`src/rtl/fifo_wr_arbiter_pkg.sv`:
```
// Shared types, default sizes and helpers for the FIFO write-port arbiter.
package fifo_wr_arbiter_pkg;

  localparam int unsigned DEF_NUM_REQ   = 4;
  localparam int unsigned DEF_DATASIZE  = 8;
  localparam int unsigned DEF_MAX_BURST = 4;

  typedef enum logic {
    IDLE  = 1'b0,
    BURST = 1'b1
  } arb_state_e;

  // Round-robin successor of ptr among n requesters.
  function automatic int unsigned rr_next(input int unsigned ptr, input int unsigned n);
    return (ptr + 32'd1 >= n) ? 32'd0 : ptr + 32'd1;
  endfunction

endpackage

```
`src/rtl/fifo_wr_arbiter_if.sv`:
```
// Producer-side request/data bundle and memory-side write port of the arbiter.
interface fifo_wr_arbiter_if
  import fifo_wr_arbiter_pkg::*;
#(
  parameter int unsigned NUM_REQ  = DEF_NUM_REQ,
  parameter int unsigned DATASIZE = DEF_DATASIZE
);
  localparam int unsigned IDW = $clog2(NUM_REQ);

  logic [NUM_REQ-1:0]          req_i;
  logic [NUM_REQ*DATASIZE-1:0] data_i;
  logic                        fifo_full_i;
  logic [NUM_REQ-1:0]          gnt_o;
  logic                        wen_o;
  logic [DATASIZE-1:0]         wdata_o;
  logic [IDW-1:0]              gnt_id_o;
  logic                        busy_o;

  // Arbiter side: consumes requests, drives grant and the memory write port.
  modport master (
    input  req_i, data_i, fifo_full_i,
    output gnt_o, wen_o, wdata_o, gnt_id_o, busy_o
  );

  // Producer / environment side.
  modport slave (
    output req_i, data_i, fifo_full_i,
    input  gnt_o, wen_o, wdata_o, gnt_id_o, busy_o
  );

endinterface

```
`src/rtl/fifo_wr_arbiter_rr_picker.sv`:
```
// Rotating-priority encoder: first set request at or after rr_ptr, wrapping.
module fifo_wr_arbiter_rr_picker
  import fifo_wr_arbiter_pkg::*;
#(
  parameter int unsigned NUM_REQ = DEF_NUM_REQ,
  localparam int unsigned IDW    = $clog2(NUM_REQ)
) (
  input  logic [NUM_REQ-1:0] req,
  input  logic [IDW-1:0]     rr_ptr,
  output logic               valid,
  output logic [IDW-1:0]     index
);

  int unsigned cand;

  // Scan from farthest to nearest offset so the nearest hit wins.
  always_comb begin
    valid = 1'b0;
    index = '0;
    cand  = 32'd0;
    for (int i = int'(NUM_REQ) - 1; i >= 0; i--) begin
      cand = (32'(rr_ptr) + 32'(i)) % NUM_REQ;
      if (req[IDW'(cand)]) begin
        valid = 1'b1;
        index = IDW'(cand);
      end
    end
  end

endmodule

```
`src/rtl/fifo_wr_arbiter.sv`:
```
// Round-robin arbiter sharing the async FIFO write port among NUM_REQ producers,
// with bursts capped at MAX_BURST words and a mandatory idle bubble between grants.
module fifo_wr_arbiter
  import fifo_wr_arbiter_pkg::*;
#(
  parameter int unsigned NUM_REQ   = DEF_NUM_REQ,
  parameter int unsigned DATASIZE  = DEF_DATASIZE,
  parameter int unsigned MAX_BURST = DEF_MAX_BURST
) (
  input  logic              clk_i,
  input  logic              rst_ni,
  fifo_wr_arbiter_if.master bus
);

  localparam int unsigned IDW = $clog2(NUM_REQ);
  localparam int unsigned CW  = $clog2(MAX_BURST + 1);

  arb_state_e         state_q, state_d;
  logic [NUM_REQ-1:0] gnt_q, gnt_d;
  logic [IDW-1:0]     gnt_id_q, gnt_id_d;
  logic [IDW-1:0]     rr_ptr_q, rr_ptr_d;
  logic [CW-1:0]      burst_cnt_q, burst_cnt_d;

  logic                pick_valid;
  logic [IDW-1:0]      pick_idx;
  logic                holder_req;
  logic                xfer;
  logic                last_beat;
  logic [DATASIZE-1:0] holder_data;

  fifo_wr_arbiter_rr_picker #(.NUM_REQ(NUM_REQ)) u_picker (
    .req    (bus.req_i),
    .rr_ptr (rr_ptr_q),
    .valid  (pick_valid),
    .index  (pick_idx)
  );

  // Select the grant holder's data slice.
  always_comb begin
    holder_data = '0;
    for (int k = 0; k < int'(NUM_REQ); k++) begin
      if (IDW'(k) == gnt_id_q) holder_data = bus.data_i[k*DATASIZE +: DATASIZE];
    end
  end

  // A write happens only for the holder, not full, and never in a reset cycle.
  assign holder_req = bus.req_i[gnt_id_q];
  assign xfer       = rst_ni && (state_q == BURST) && holder_req && !bus.fifo_full_i;
  assign last_beat  = (burst_cnt_q == CW'(MAX_BURST - 1));

  assign bus.wen_o    = xfer;
  assign bus.wdata_o  = xfer ? holder_data : '0;
  assign bus.gnt_o    = gnt_q;
  assign bus.gnt_id_o = gnt_id_q;
  assign bus.busy_o   = (state_q == BURST);

  // Next-state: grant from IDLE, count beats in BURST, release on drop or cap.
  always_comb begin
    state_d     = state_q;
    gnt_d       = gnt_q;
    gnt_id_d    = gnt_id_q;
    rr_ptr_d    = rr_ptr_q;
    burst_cnt_d = burst_cnt_q;
    case (state_q)
      IDLE: begin
        if (pick_valid) begin
          state_d     = BURST;
          gnt_d       = NUM_REQ'(1) << pick_idx;
          gnt_id_d    = pick_idx;
          burst_cnt_d = '0;
        end
      end
      BURST: begin
        if (!holder_req || (xfer && last_beat)) begin
          state_d     = IDLE;
          gnt_d       = '0;
          rr_ptr_d    = IDW'(rr_next(32'(gnt_id_q), NUM_REQ));
          burst_cnt_d = '0;
        end else if (xfer) begin
          burst_cnt_d = burst_cnt_q + CW'(1);
        end
      end
    endcase
  end

  // State register with synchronous active-low reset.
  always_ff @(posedge clk_i) begin
    if (!rst_ni) begin
      state_q     <= IDLE;
      gnt_q       <= '0;
      gnt_id_q    <= '0;
      rr_ptr_q    <= '0;
      burst_cnt_q <= '0;
    end else begin
      state_q     <= state_d;
      gnt_q       <= gnt_d;
      gnt_id_q    <= gnt_id_d;
      rr_ptr_q    <= rr_ptr_d;
      burst_cnt_q <= burst_cnt_d;
    end
  end

  // The memory must never be written while full or without a grant.
  a_wen_safe: assert property (@(posedge clk_i)
    !(bus.wen_o && (bus.fifo_full_i || (bus.gnt_o == '0))));

endmodule

```
`src/flat_wrapper.sv`:
```
// flat-port wrapper written by rule: the top's interface ports become plain ports
module fifo_wr_arbiter_flat import fifo_wr_arbiter_pkg::*;
#(
  parameter int unsigned NUM_REQ   = DEF_NUM_REQ,
  parameter int unsigned DATASIZE  = DEF_DATASIZE,
  parameter int unsigned MAX_BURST = DEF_MAX_BURST
)
  (clk_i, rst_ni, bus_req_i, bus_data_i, bus_fifo_full_i, bus_gnt_o, bus_wen_o, bus_wdata_o, bus_gnt_id_o, bus_busy_o);
  fifo_wr_arbiter_if #(.NUM_REQ(NUM_REQ), .DATASIZE(DATASIZE)) bus_i ();
  input  logic clk_i;
  input  logic rst_ni;
  input wire logic [$bits(bus_i.req_i)-1:0] bus_req_i;
  input wire logic [$bits(bus_i.data_i)-1:0] bus_data_i;
  input wire logic [$bits(bus_i.fifo_full_i)-1:0] bus_fifo_full_i;
  output wire logic [$bits(bus_i.gnt_o)-1:0] bus_gnt_o;
  output wire logic [$bits(bus_i.wen_o)-1:0] bus_wen_o;
  output wire logic [$bits(bus_i.wdata_o)-1:0] bus_wdata_o;
  output wire logic [$bits(bus_i.gnt_id_o)-1:0] bus_gnt_id_o;
  output wire logic [$bits(bus_i.busy_o)-1:0] bus_busy_o;
  assign bus_i.req_i = bus_req_i;
  assign bus_i.data_i = bus_data_i;
  assign bus_i.fifo_full_i = bus_fifo_full_i;
  assign bus_gnt_o = bus_i.gnt_o;
  assign bus_wen_o = bus_i.wen_o;
  assign bus_wdata_o = bus_i.wdata_o;
  assign bus_gnt_id_o = bus_i.gnt_id_o;
  assign bus_busy_o = bus_i.busy_o;
  fifo_wr_arbiter #(.NUM_REQ(NUM_REQ), .DATASIZE(DATASIZE), .MAX_BURST(MAX_BURST)) u_core (.clk_i(clk_i), .rst_ni(rst_ni), .bus(bus_i));
endmodule
```
`config.mk`:
```
export PLATFORM = ihp-sg13g2
export DESIGN_NAME = fifo_wr_arbiter_flat
export DESIGN_NICKNAME = d
export VERILOG_FILES = /design/src/rtl/fifo_wr_arbiter_pkg.sv /design/src/rtl/fifo_wr_arbiter_if.sv /design/src/rtl/fifo_wr_arbiter_rr_picker.sv /design/src/rtl/fifo_wr_arbiter.sv /design/src/flat_wrapper.sv
export SDC_FILE = /design/constraint.sdc
export NUM_CORES = 1
export LEC_CHECK = 0
export ABC_AREA = 1
export BUFFER_PORTS_ARGS = -buffer_cell sg13g2_buf_2
export CAP_MARGIN = 25
export CORE_AREA = 20 20 83 86
export CTS_BUF_LIST = sg13g2_buf_2 sg13g2_buf_4 sg13g2_buf_8
export CTS_CLUSTER_DIAMETER = 150
export CTS_CLUSTER_SIZE = 5
export DETAILED_ROUTE_END_ITERATION = 16
export DIE_AREA = 0 0 103 106
export GPL_TIMING_DRIVEN = 0
export PLACE_DENSITY = 0.83
export SYNTH_ARGS = -nofsm -noshare
export SYNTH_HDL_FRONTEND = slang
export SYNTH_HIERARCHICAL = 1
export SYNTH_SLANG_ARGS = --single-unit
```
`constraint.sdc`:
```
create_clock -name clk_i -period 2.6 [get_ports clk_i]
set_input_delay 0.52 -clock clk_i [delete_from_list [all_inputs] [get_ports clk_i]]
set_output_delay 0.52 -clock clk_i [all_outputs]
set_load 0.02 [all_outputs]
```
==> results of run 1 <==
-- cells in the final DEF (no fill, tap or decap) --
master and instances:
a21oi_1 18, a22oi_1 16, buf_1 7, buf_16 2, buf_2 56, dfrbpq_1 12
inv_1 15, inv_2 3, inv_4 2, inv_8 1, nand2_1 16, nand2_2 18
nand2b_1 1, nand3_1 10, nor2_1 17, nor2_2 8, nor2b_1 3, nor2b_2 2
nor3_2 4, o21ai_1 5, tiehi 12, xnor2_1 1, xor2_1 1
-- kinds of logic after synthesis --
family                    count (synthesis)  share of synthesized area
other                                     1                   0.003651
and+or+nand+nor                          79                     0.3724
AOI/OAI and AO/OA                        39                     0.1923
xor gates and xnor gates                  2                    0.01460
DFF                                      12                     0.2957
buffers and inverters                    24                     0.1214
-- report_power, final --
| part | total [uW] | internal [uW] | switching, uW |
|---|---|---|---|
| Combinational | 298 | 122 | 176 |
| Sequential | 307 | 286 | 21.4 |
| Clock | 60.8 | 23.2 | 37.6 |
-- synth_stat cells --
cell	n	area share
a21oi_1	18	0.082
a22oi_1	16	0.087
buf_1	1	0.0037
buf_16	2	0.046
dfrbpq_1	12	0.30
inv_1	15	0.041
inv_2	3	0.011
inv_4	2	0.011
inv_8	1	0.0091
nand2_1	16	0.058
nand2_2	18	0.099
nand2b_1	1	0.0046
nand3_1	10	0.046
nor2_1	17	0.062
nor2_2	8	0.044
nor2b_1	3	0.014
nor2b_2	2	0.013
nor3_2	4	0.033
o21ai_1	5	0.023
tiehi	1	0.0037
xnor2_1	1	0.0073
xor2_1	1	0.0073
-- flip-flops by register name (all words and copies together), names as in the netlist --
signal	count
u_core/rr_ptr_q	2
u_core/bus.gnt_o	4
u_core/bus.busy_o	1
u_core/burst_cnt_q	3
u_core/bus.gnt_id_o	2
-- tightest hold or removal path, stage by stage, from the launching register on --
cell	delay, ns
dfrbpq_1	0.21
nand2_1	0.04
a21oi_1	0.03
-- cell type report --
cell class / count / area, um2
clock buffers: 3 / 27.22
multi-input cells: 120 / 1152
inverters: 21 / 143.3
repair buffers: 59 / 524.4
fillers: 215 / 1154
plain buffers: 3 / 97.98
flip-flops and latches: 12 / 587.9
tie cells: 12 / 87.09
-- through the flow --
stage | hold slack (ns) | setup WS [ns] | util | cell area [um2]
detailed placement | 0.2852 | 0.6275 | 0.6870 | 2593
finish | 0.3036 | 0.6280 | 0.6942 | 2620
CTS | 0.3056 | 0.6237 | 0.6942 | 2620
global route | 0.3280 | 0.5347 | 0.6942 | 2620
global placement | 0.2588 | 0.8321 | 0.6755 | 2549
floorplan | 0.2495 | 0.9125 | - | 2068
-- path summary, 6_finish.rpt --
check | to | cells past startpoint | slack (ns) | from
worst max-delay path | bus_wdata_o[2] | 9 | 0.63 | rst_ni
worst min-delay path | u_core/burst_cnt_q[2]$_SDFFE_PN0P_ | 2 | 0.30 | u_core/burst_cnt_q[2]$_SDFFE_PN0P_
worst max register to register | u_core/bus.gnt_o[2]$_SDFFE_PN0P_ | 13 | 0.99 | u_core/rr_ptr_q[0]$_SDFFE_PN0P_
worst min register to register | u_core/burst_cnt_q[2]$_SDFFE_PN0P_ | 2 | 0.30 | u_core/burst_cnt_q[2]$_SDFFE_PN0P_
-- metal layers --
metal / global-route usage / vias to the layer above / wire (um) / part of all wire
Metal4: 0.002759 / 0 / 158 / 0.030
Metal2: 0.1789 / 579 / 2648 / 0.50
Metal5: 0 / - / 0 / 0
Metal1: - / 663 / - / -
Metal3: 0.1034 / 42 / 2510 / 0.47
==> impl_metrics.ini, run 1 <==
[timing]
rsz0062_at_grt = false
tns_ns = 0
worst_slew_pin_slew_ns = 0.3325
hold_viol_final = 0
finClkSkew_ns = 0.0001654
slew-limit-headroom = 0.8674
period_share = 0.7585
drv_slew = 0
period_needed_ns = 1.972
finalSetupViolations = 0
fmaxAchievable_ghz = 0.5071
drv_fanout = 0

[final_layout]
antenna-diode-count = 0
fin_cells = 230
final_nets = 271
drive_gt1_frac = 0.4174
area_growth_pct = 31.75

[global_route]
grt_max_degree = 9
gr-total-overflow = 0
grt_pass1_vias = 1253
grt_pass1_wl_um = 8258
antenna_found_initial = 0
gr-usage-all-layers = 0.06830

[setup_path]
cp_slowest_cell = buf_1
path_cells = buf_16 -> buf_1 -> inv_8 -> nor3_2 -> inv_1 -> nor2_2 -> inv_2 -> a21oi_1 -> buf_2
slowest_delay_ns = 0.22
critPathBufInv = 6
worstPathMaxFanout = 8
crit_family = buffers and inverters
worstPathRequired_ns = 2.08
endpoint_kind = output pin
critical_path_arrival_ns = 1.45
start_kind = input port
critical_path_class = input port to output pin

[routing]
ant_nets = 0
drc = 0
wl_per_cell_um = 23.12
drtPass1Iterations = 4
dr.first_iter.drc_count = 130
routed-via-count = 1284
via_per_inst = 5.583
wl_um = 5317

[power_and_ir_drop]
vdd_drop_max_mv = 2.848
power.total_uw = 665.7
powerDensity_nw_per_um2 = 254.1
cellLeakagePower_uw = 0.08553

[cts]
root_buffer = buf_2
clock_latency_ns = 0.16
hold_buffers = 0
cts_tree = done
clkTransAtPathRegs_ns = 0.07
cts_sinks = 12
cts_setup_buffers = 0
cts-resized-gates = 0
htreeDepth = 1
cts-buffers-inserted = 3
clockBufferDepth = 2

[worst_hold_path]
hold_class = flop to flop

[die]
rows = 16
die-area_um2 = 10920
n_tap_cell = 0
die_w_um = 103
die_h_um = 106
start_util = 0.5269
io_pins = 55
core_area_um2 = 3774

[synthesis]
synth_warnings = 5
synth_area_um2 = 1989
yosysSeqAreaShare = 0.2957
synthCells = 157
postSynthAreaPerCell_um2 = 12.67
ys_ff_latch = 12
synth_cell_types = 22

[placed_design]
dp.cells = 227
gp_congestion = 0.6106
hpwl_um = 4663
port_buffers = 53

[run]
cap_violations = 0

[outcome]
outcome = complete, no violations
(Power assumes the default switching activity.)
==> run 2, diff against run 1 <==
CORE_AREA = default   (was 20 20 83 86)
CORE_ASPECT_RATIO = 1.1   (was default)
CORE_MARGIN = 20   (was default)
CORE_UTILIZATION = 46   (was default)
DIE_AREA = default   (was 0 0 103 106)
PLACE_DENSITY = 0.79   (was 0.83)
clock period = 1.8 ns   (was 2.6 ns; I/O delays follow)
==> run 2 against run 1 <==
Clock power up 40%. Global-route usage down 0.59 points. Via count is 2.6% lower. Largest power group unchanged. Largest cell class unchanged. Die area is 2.5% higher.
==> impl_metrics.ini, run 2 (same netlist as run 1, synthesis figures left out) <==
[cts]
hold_buffers = 0
htreeDepth = 1
clock_latency_ns = 0.16
cts_tree = done
cts_setup_buffers = 0
root_buffer = buf_2
clkTransAtPathRegs_ns = 0.07
clockBufferDepth = 2
cts-buffers-inserted = 3
cts_sinks = 12
cts-resized-gates = 0

[die]
n_tap_cell = 0
die_w_um = 102.7
die-area_um2 = 11190
start_util = 0.4959
die_h_um = 109.0
io_pins = 55
core_area_um2 = 4010
rows = 17

[run]
cap_violations = 0

[final_layout]
final_cell_mix = buf_2, nand2_2, a21oi_1
n_fill_cell = 223
largest_register_ffs = 4
seq_area_um2 = 587.9
multi_input_area_um2 = 1152
final_common_cell = buf_2
area_growth_pct = 31.75
antenna-diode-count = 0
final_nets = 271
drive_gt1_frac = 0.4174

[timing]
drv_slew = 0
hold_viol_final = 0
slew-limit-headroom = 0.8723
fmaxAchievable_ghz = 0.6069
period_share = 0.9154
finalSetupViolations = 0
worst_slew_pin_slew_ns = 0.3203
tns_ns = 0
drv_fanout = 0
finClkSkew_ns = 0.0007550
period_needed_ns = 1.648
rsz0062_at_grt = false

[global_route]
gr-total-overflow = 0
grt_max_degree = 9
antenna_found_initial = 0
gr-usage-all-layers = 0.06241
grt_pass1_vias = 1285
grt_pass1_wl_um = 7992

[worst_hold_path]
min_from = u_core/burst_cnt_q[2]$_SDFFE_PN0P_
hold_end = u_core/burst_cnt_q[2]$_SDFFE_PN0P_
holdPathStages = 2
hold_class = flop to flop

[routing]
routed-via-count = 1250
drc = 0
wl_um = 4979
dr.first_iter.drc_count = 86
ant_nets = 0
via_per_inst = 5.435
wl_per_cell_um = 21.65
drtPass1Iterations = 4

[outcome]
outcome = complete, no violations

[setup_path]
start_kind = input port
r2r_setup_slack_ns = 0.20
reg2reg_to = u_core/bus.gnt_o[1]$_SDFFE_PN0P_
worstPathRequired_ns = 1.44
endpoint_kind = output pin
critPathBufInv = 6
crit_family = buffers and inverters
critical_path_arrival_ns = 1.29
reg2reg_from = u_core/rr_ptr_q[0]$_SDFFE_PN0P_
critical_path_class = input port to output pin
reg2reg_depth = 13
slowest_delay_ns = 0.20
cp_slowest_cell = buf_1
worstPathMaxFanout = 8
path_cells = buf_16 -> buf_1 -> inv_8 -> nor3_2 -> inv_1 -> nor2_2 -> inv_2 -> a21oi_1 -> buf_2

[power_and_ir_drop]
powerDensity_nw_per_um2 = 362.8
power.total_uw = 950.7
cellLeakagePower_uw = 0.1014
vdd_drop_max_mv = 3.306

[placed_design]
port_buffers = 53
hpwl_um = 4369
gp_congestion = 0.6063
run 2: per-stage QoR:
step / hold WS (ns) / std cells / instance area [um2] / worst slack (ns) / util
after CTS: 0.2887 / 230 / 2620 / 0.1463 / 0.6534
after floorplan: 0.2495 / 168 / 2068 / 0.4325 / -
after detailed placement: 0.2698 / 227 / 2593 / 0.1530 / 0.6466
after global placement: 0.2592 / 221 / 2549 / 0.3482 / 0.6357
after global routing: 0.3029 / 230 / 2620 / 0.005451 / 0.6534
final: 0.2898 / 230 / 2620 / 0.1523 / 0.6534
run 2: worst max-delay path by stage:
stage / from / end / cells after the start
finish: rst_ni / bus_wdata_o[5] / 9
global route: u_core/rr_ptr_q[0]$_SDFFE_PN0P_ / u_core/bus.gnt_o[1]$_SDFFE_PN0P_ / 13
CTS: rst_ni / bus_wdata_o[5] / 9
detailed placement: rst_ni / bus_wdata_o[5] / 9
global placement: bus_req_i[0] / bus_wdata_o[2] / 10
floorplan: rst_ni / bus_wdata_o[0] / 7
run 2: tightest hold or removal path, delay by kind of cell, from the launching register on:
| family | cells | cell delay, ns |
|---|---|---|
| AOI/OAI and AO/OA | 1 | 0.03 |
| DFF | 1 | 0.20 |
| and+or+nand+nor | 1 | 0.04 |
run 2: power by group:
group          switching [uW]  internal [uW]
Combinational             247            175
Clock                    51.8           33.4
Sequential               30.3            413
Total                     329            622
run 2: layer usage:
layer,global-route usage,wire [um]
Metal5,0,0
Metal3,0.1046,2490
Metal4,0,157
Metal2,0.1507,2331
run 2: cell type report:
class,count,share of cell area
multi-input combinational,120,0.4398
sequential,12,0.2244
timing repair buffer,59,0.2001
inverter,21,0.05471
buffer,3,0.03740
tie,12,0.03324
clock buffer,3,0.01039
==> run 3, diff against run 2 <==
RECOVER_POWER = 25   (was default)
==> run 3 against run 2 <==
Sequential share of layout area is 0.094 points higher. Final cell count stayed put. Via count is 0.24% higher. Sequential power hardly changed. Clock skew hardly changed. Final area is 0.42% lower. Combinational power is 1% lower. Core utilization is 0.27 points lower. Critical path type unchanged. Critical endpoint unchanged.
==> impl_metrics.ini, run 3 (same netlist as run 1, synthesis figures left out) <==
[power_and_ir_drop]
powerDensity_nw_per_um2 = 362.2
cellLeakagePower_uw = 0.1013
vdd_drop_max_mv = 3.307

[global_route]
grt_pass1_vias = 1285
gr-usage-all-layers = 0.06241
antenna_found_initial = 0
gr-total-overflow = 0
grt_max_degree = 9
grt_pass1_wl_um = 7992

[cts]
cts_setup_buffers = 0
clock_latency_ns = 0.16
cts_sinks = 12
hold_buffers = 0
root_buffer = buf_2
cts-buffers-inserted = 3
htreeDepth = 1
cts_tree = done
clkTransAtPathRegs_ns = 0.07
cts-resized-gates = 0
clockBufferDepth = 2

[setup_path]
slowest_delay_ns = 0.20
crit_family = buffers and inverters
reg2reg_depth = 13
reg2reg_from = u_core/rr_ptr_q[0]$_SDFFE_PN0P_
cp-endpoint = bus_wdata_o[5]
reg2reg_to = u_core/bus.gnt_o[1]$_SDFFE_PN0P_
worstPathRequired_ns = 1.44
startpoint = rst_ni
worstPathMaxFanout = 8
critical_path_arrival_ns = 1.28
cp_slowest_cell = buf_1
endpoint_kind = output pin
path_depth = 9
critPathBufInv = 6
path_cells = buf_16 -> buf_1 -> inv_8 -> nor3_2 -> inv_1 -> nor2_2 -> inv_2 -> a21oi_1 -> buf_2
start_kind = input port
r2r_setup_slack_ns = 0.20
critical_path_class = input port to output pin

[die]
io_pins = 55
die_h_um = 109.0
rows = 17
n_tap_cell = 0
start_util = 0.4959
core_area_um2 = 4010
die-area_um2 = 11190
die_w_um = 102.7

[routing]
routed-via-count = 1253
wl_per_cell_um = 21.74
ant_nets = 0
wl_um = 5000
via_per_inst = 5.448
drtPass1Iterations = 4
dr.first_iter.drc_count = 94
drc = 0

[final_layout]
final_core_util = 0.6507
final_common_cell = buf_2
final_nets = 271
area_growth_pct = 31.20
final_cell_mix = buf_2, nand2_2, a21oi_1
antenna-diode-count = 0
drive_gt1_frac = 0.3913
largest_register_ffs = 4

[timing]
tns_ns = 0
finClkSkew_ns = 0.001079
rsz0062_at_grt = false
fmaxAchievable_ghz = 0.6095
drv_slew = 0
drv_fanout = 0
worst_slew_pin_slew_ns = 0.3240
hold_viol_final = 0
slew-limit-headroom = 0.8708
finalSetupViolations = 0
period_needed_ns = 1.641
period_share = 0.9114

[placed_design]
gp_congestion = 0.6063
hpwl_um = 4369
port_buffers = 53

[outcome]
outcome = complete, no violations

[worst_hold_path]
hold_class = flop to flop

[run]
cap_violations = 0
[run 3: per-stage QoR]
stage	cells	area (um2)	setup slack (ns)	total power [uW]	hold WS [ns]
CTS	230	2620	0.1463	952.2	0.2887
floorplan	168	2068	0.4325	740.2	0.2495
global placement	221	2549	0.3482	840.6	0.2592
detailed placement	227	2593	0.1530	869.0	0.2698
global route	230	2609	0.005451	1010	0.3029
finish	230	2609	0.1594	945.1	0.2897
[run 3: worst min path at each step]
stage                                  startpoint                                 end  slack [ns]  cells past startpoint
2_1_floorplan  u_core/burst_cnt_q[2]$_SDFFE_PN0P_  u_core/burst_cnt_q[2]$_SDFFE_PN0P_        0.25                      2
3_3_place_gp   u_core/burst_cnt_q[2]$_SDFFE_PN0P_  u_core/burst_cnt_q[2]$_SDFFE_PN0P_        0.26                      2
3_5_place_dp   u_core/burst_cnt_q[2]$_SDFFE_PN0P_  u_core/burst_cnt_q[2]$_SDFFE_PN0P_        0.27                      2
4_1_cts        u_core/burst_cnt_q[2]$_SDFFE_PN0P_  u_core/burst_cnt_q[2]$_SDFFE_PN0P_        0.29                      2
5_1_grt        u_core/burst_cnt_q[2]$_SDFFE_PN0P_  u_core/burst_cnt_q[2]$_SDFFE_PN0P_        0.30                      2
6_report       u_core/burst_cnt_q[2]$_SDFFE_PN0P_  u_core/burst_cnt_q[2]$_SDFFE_PN0P_        0.29                      2
[run 3: worst reg2reg max path, stage delays in order, from the launching register on]
cell and delay, ns:
dfrbpq_1 0.25, buf_16 0.10, buf_1 0.20, inv_4 0.07, nand2_1 0.05, nand2_2 0.07
nor2_1 0.10, nand2_1 0.09, nand2_1 0.06, buf_1 0.09, buf_1 0.17, nand2_2 0.10
nand2_1 0.04, nor2b_1 0.10
[run 3: power breakdown]
part           switching (uW)  total [uW]  internal [uW]
sequential               30.0         443            413
combinational             247         417            170
clock                    51.6        85.0           33.4
total                     329         945            616
[run 3: cell type report]
type	count	area, um2
Buffer	3	97.98
Multi-Input combinational cell	120	1152
Fill cell	226	1401
Clock buffer	3	27.22
Timing Repair Buffer	59	513.5
Tie cell	12	87.09
Sequential cell	12	587.9
Inverter	21	143.3
[run 3: per-layer routing]
layer	vias to the layer above	track usage	routed length (um)
Metal1	665	-	-
Metal2	552	0.1507	2337
Metal3	36	0.1046	2513
Metal4	0	0	149
Metal5	-	0	0
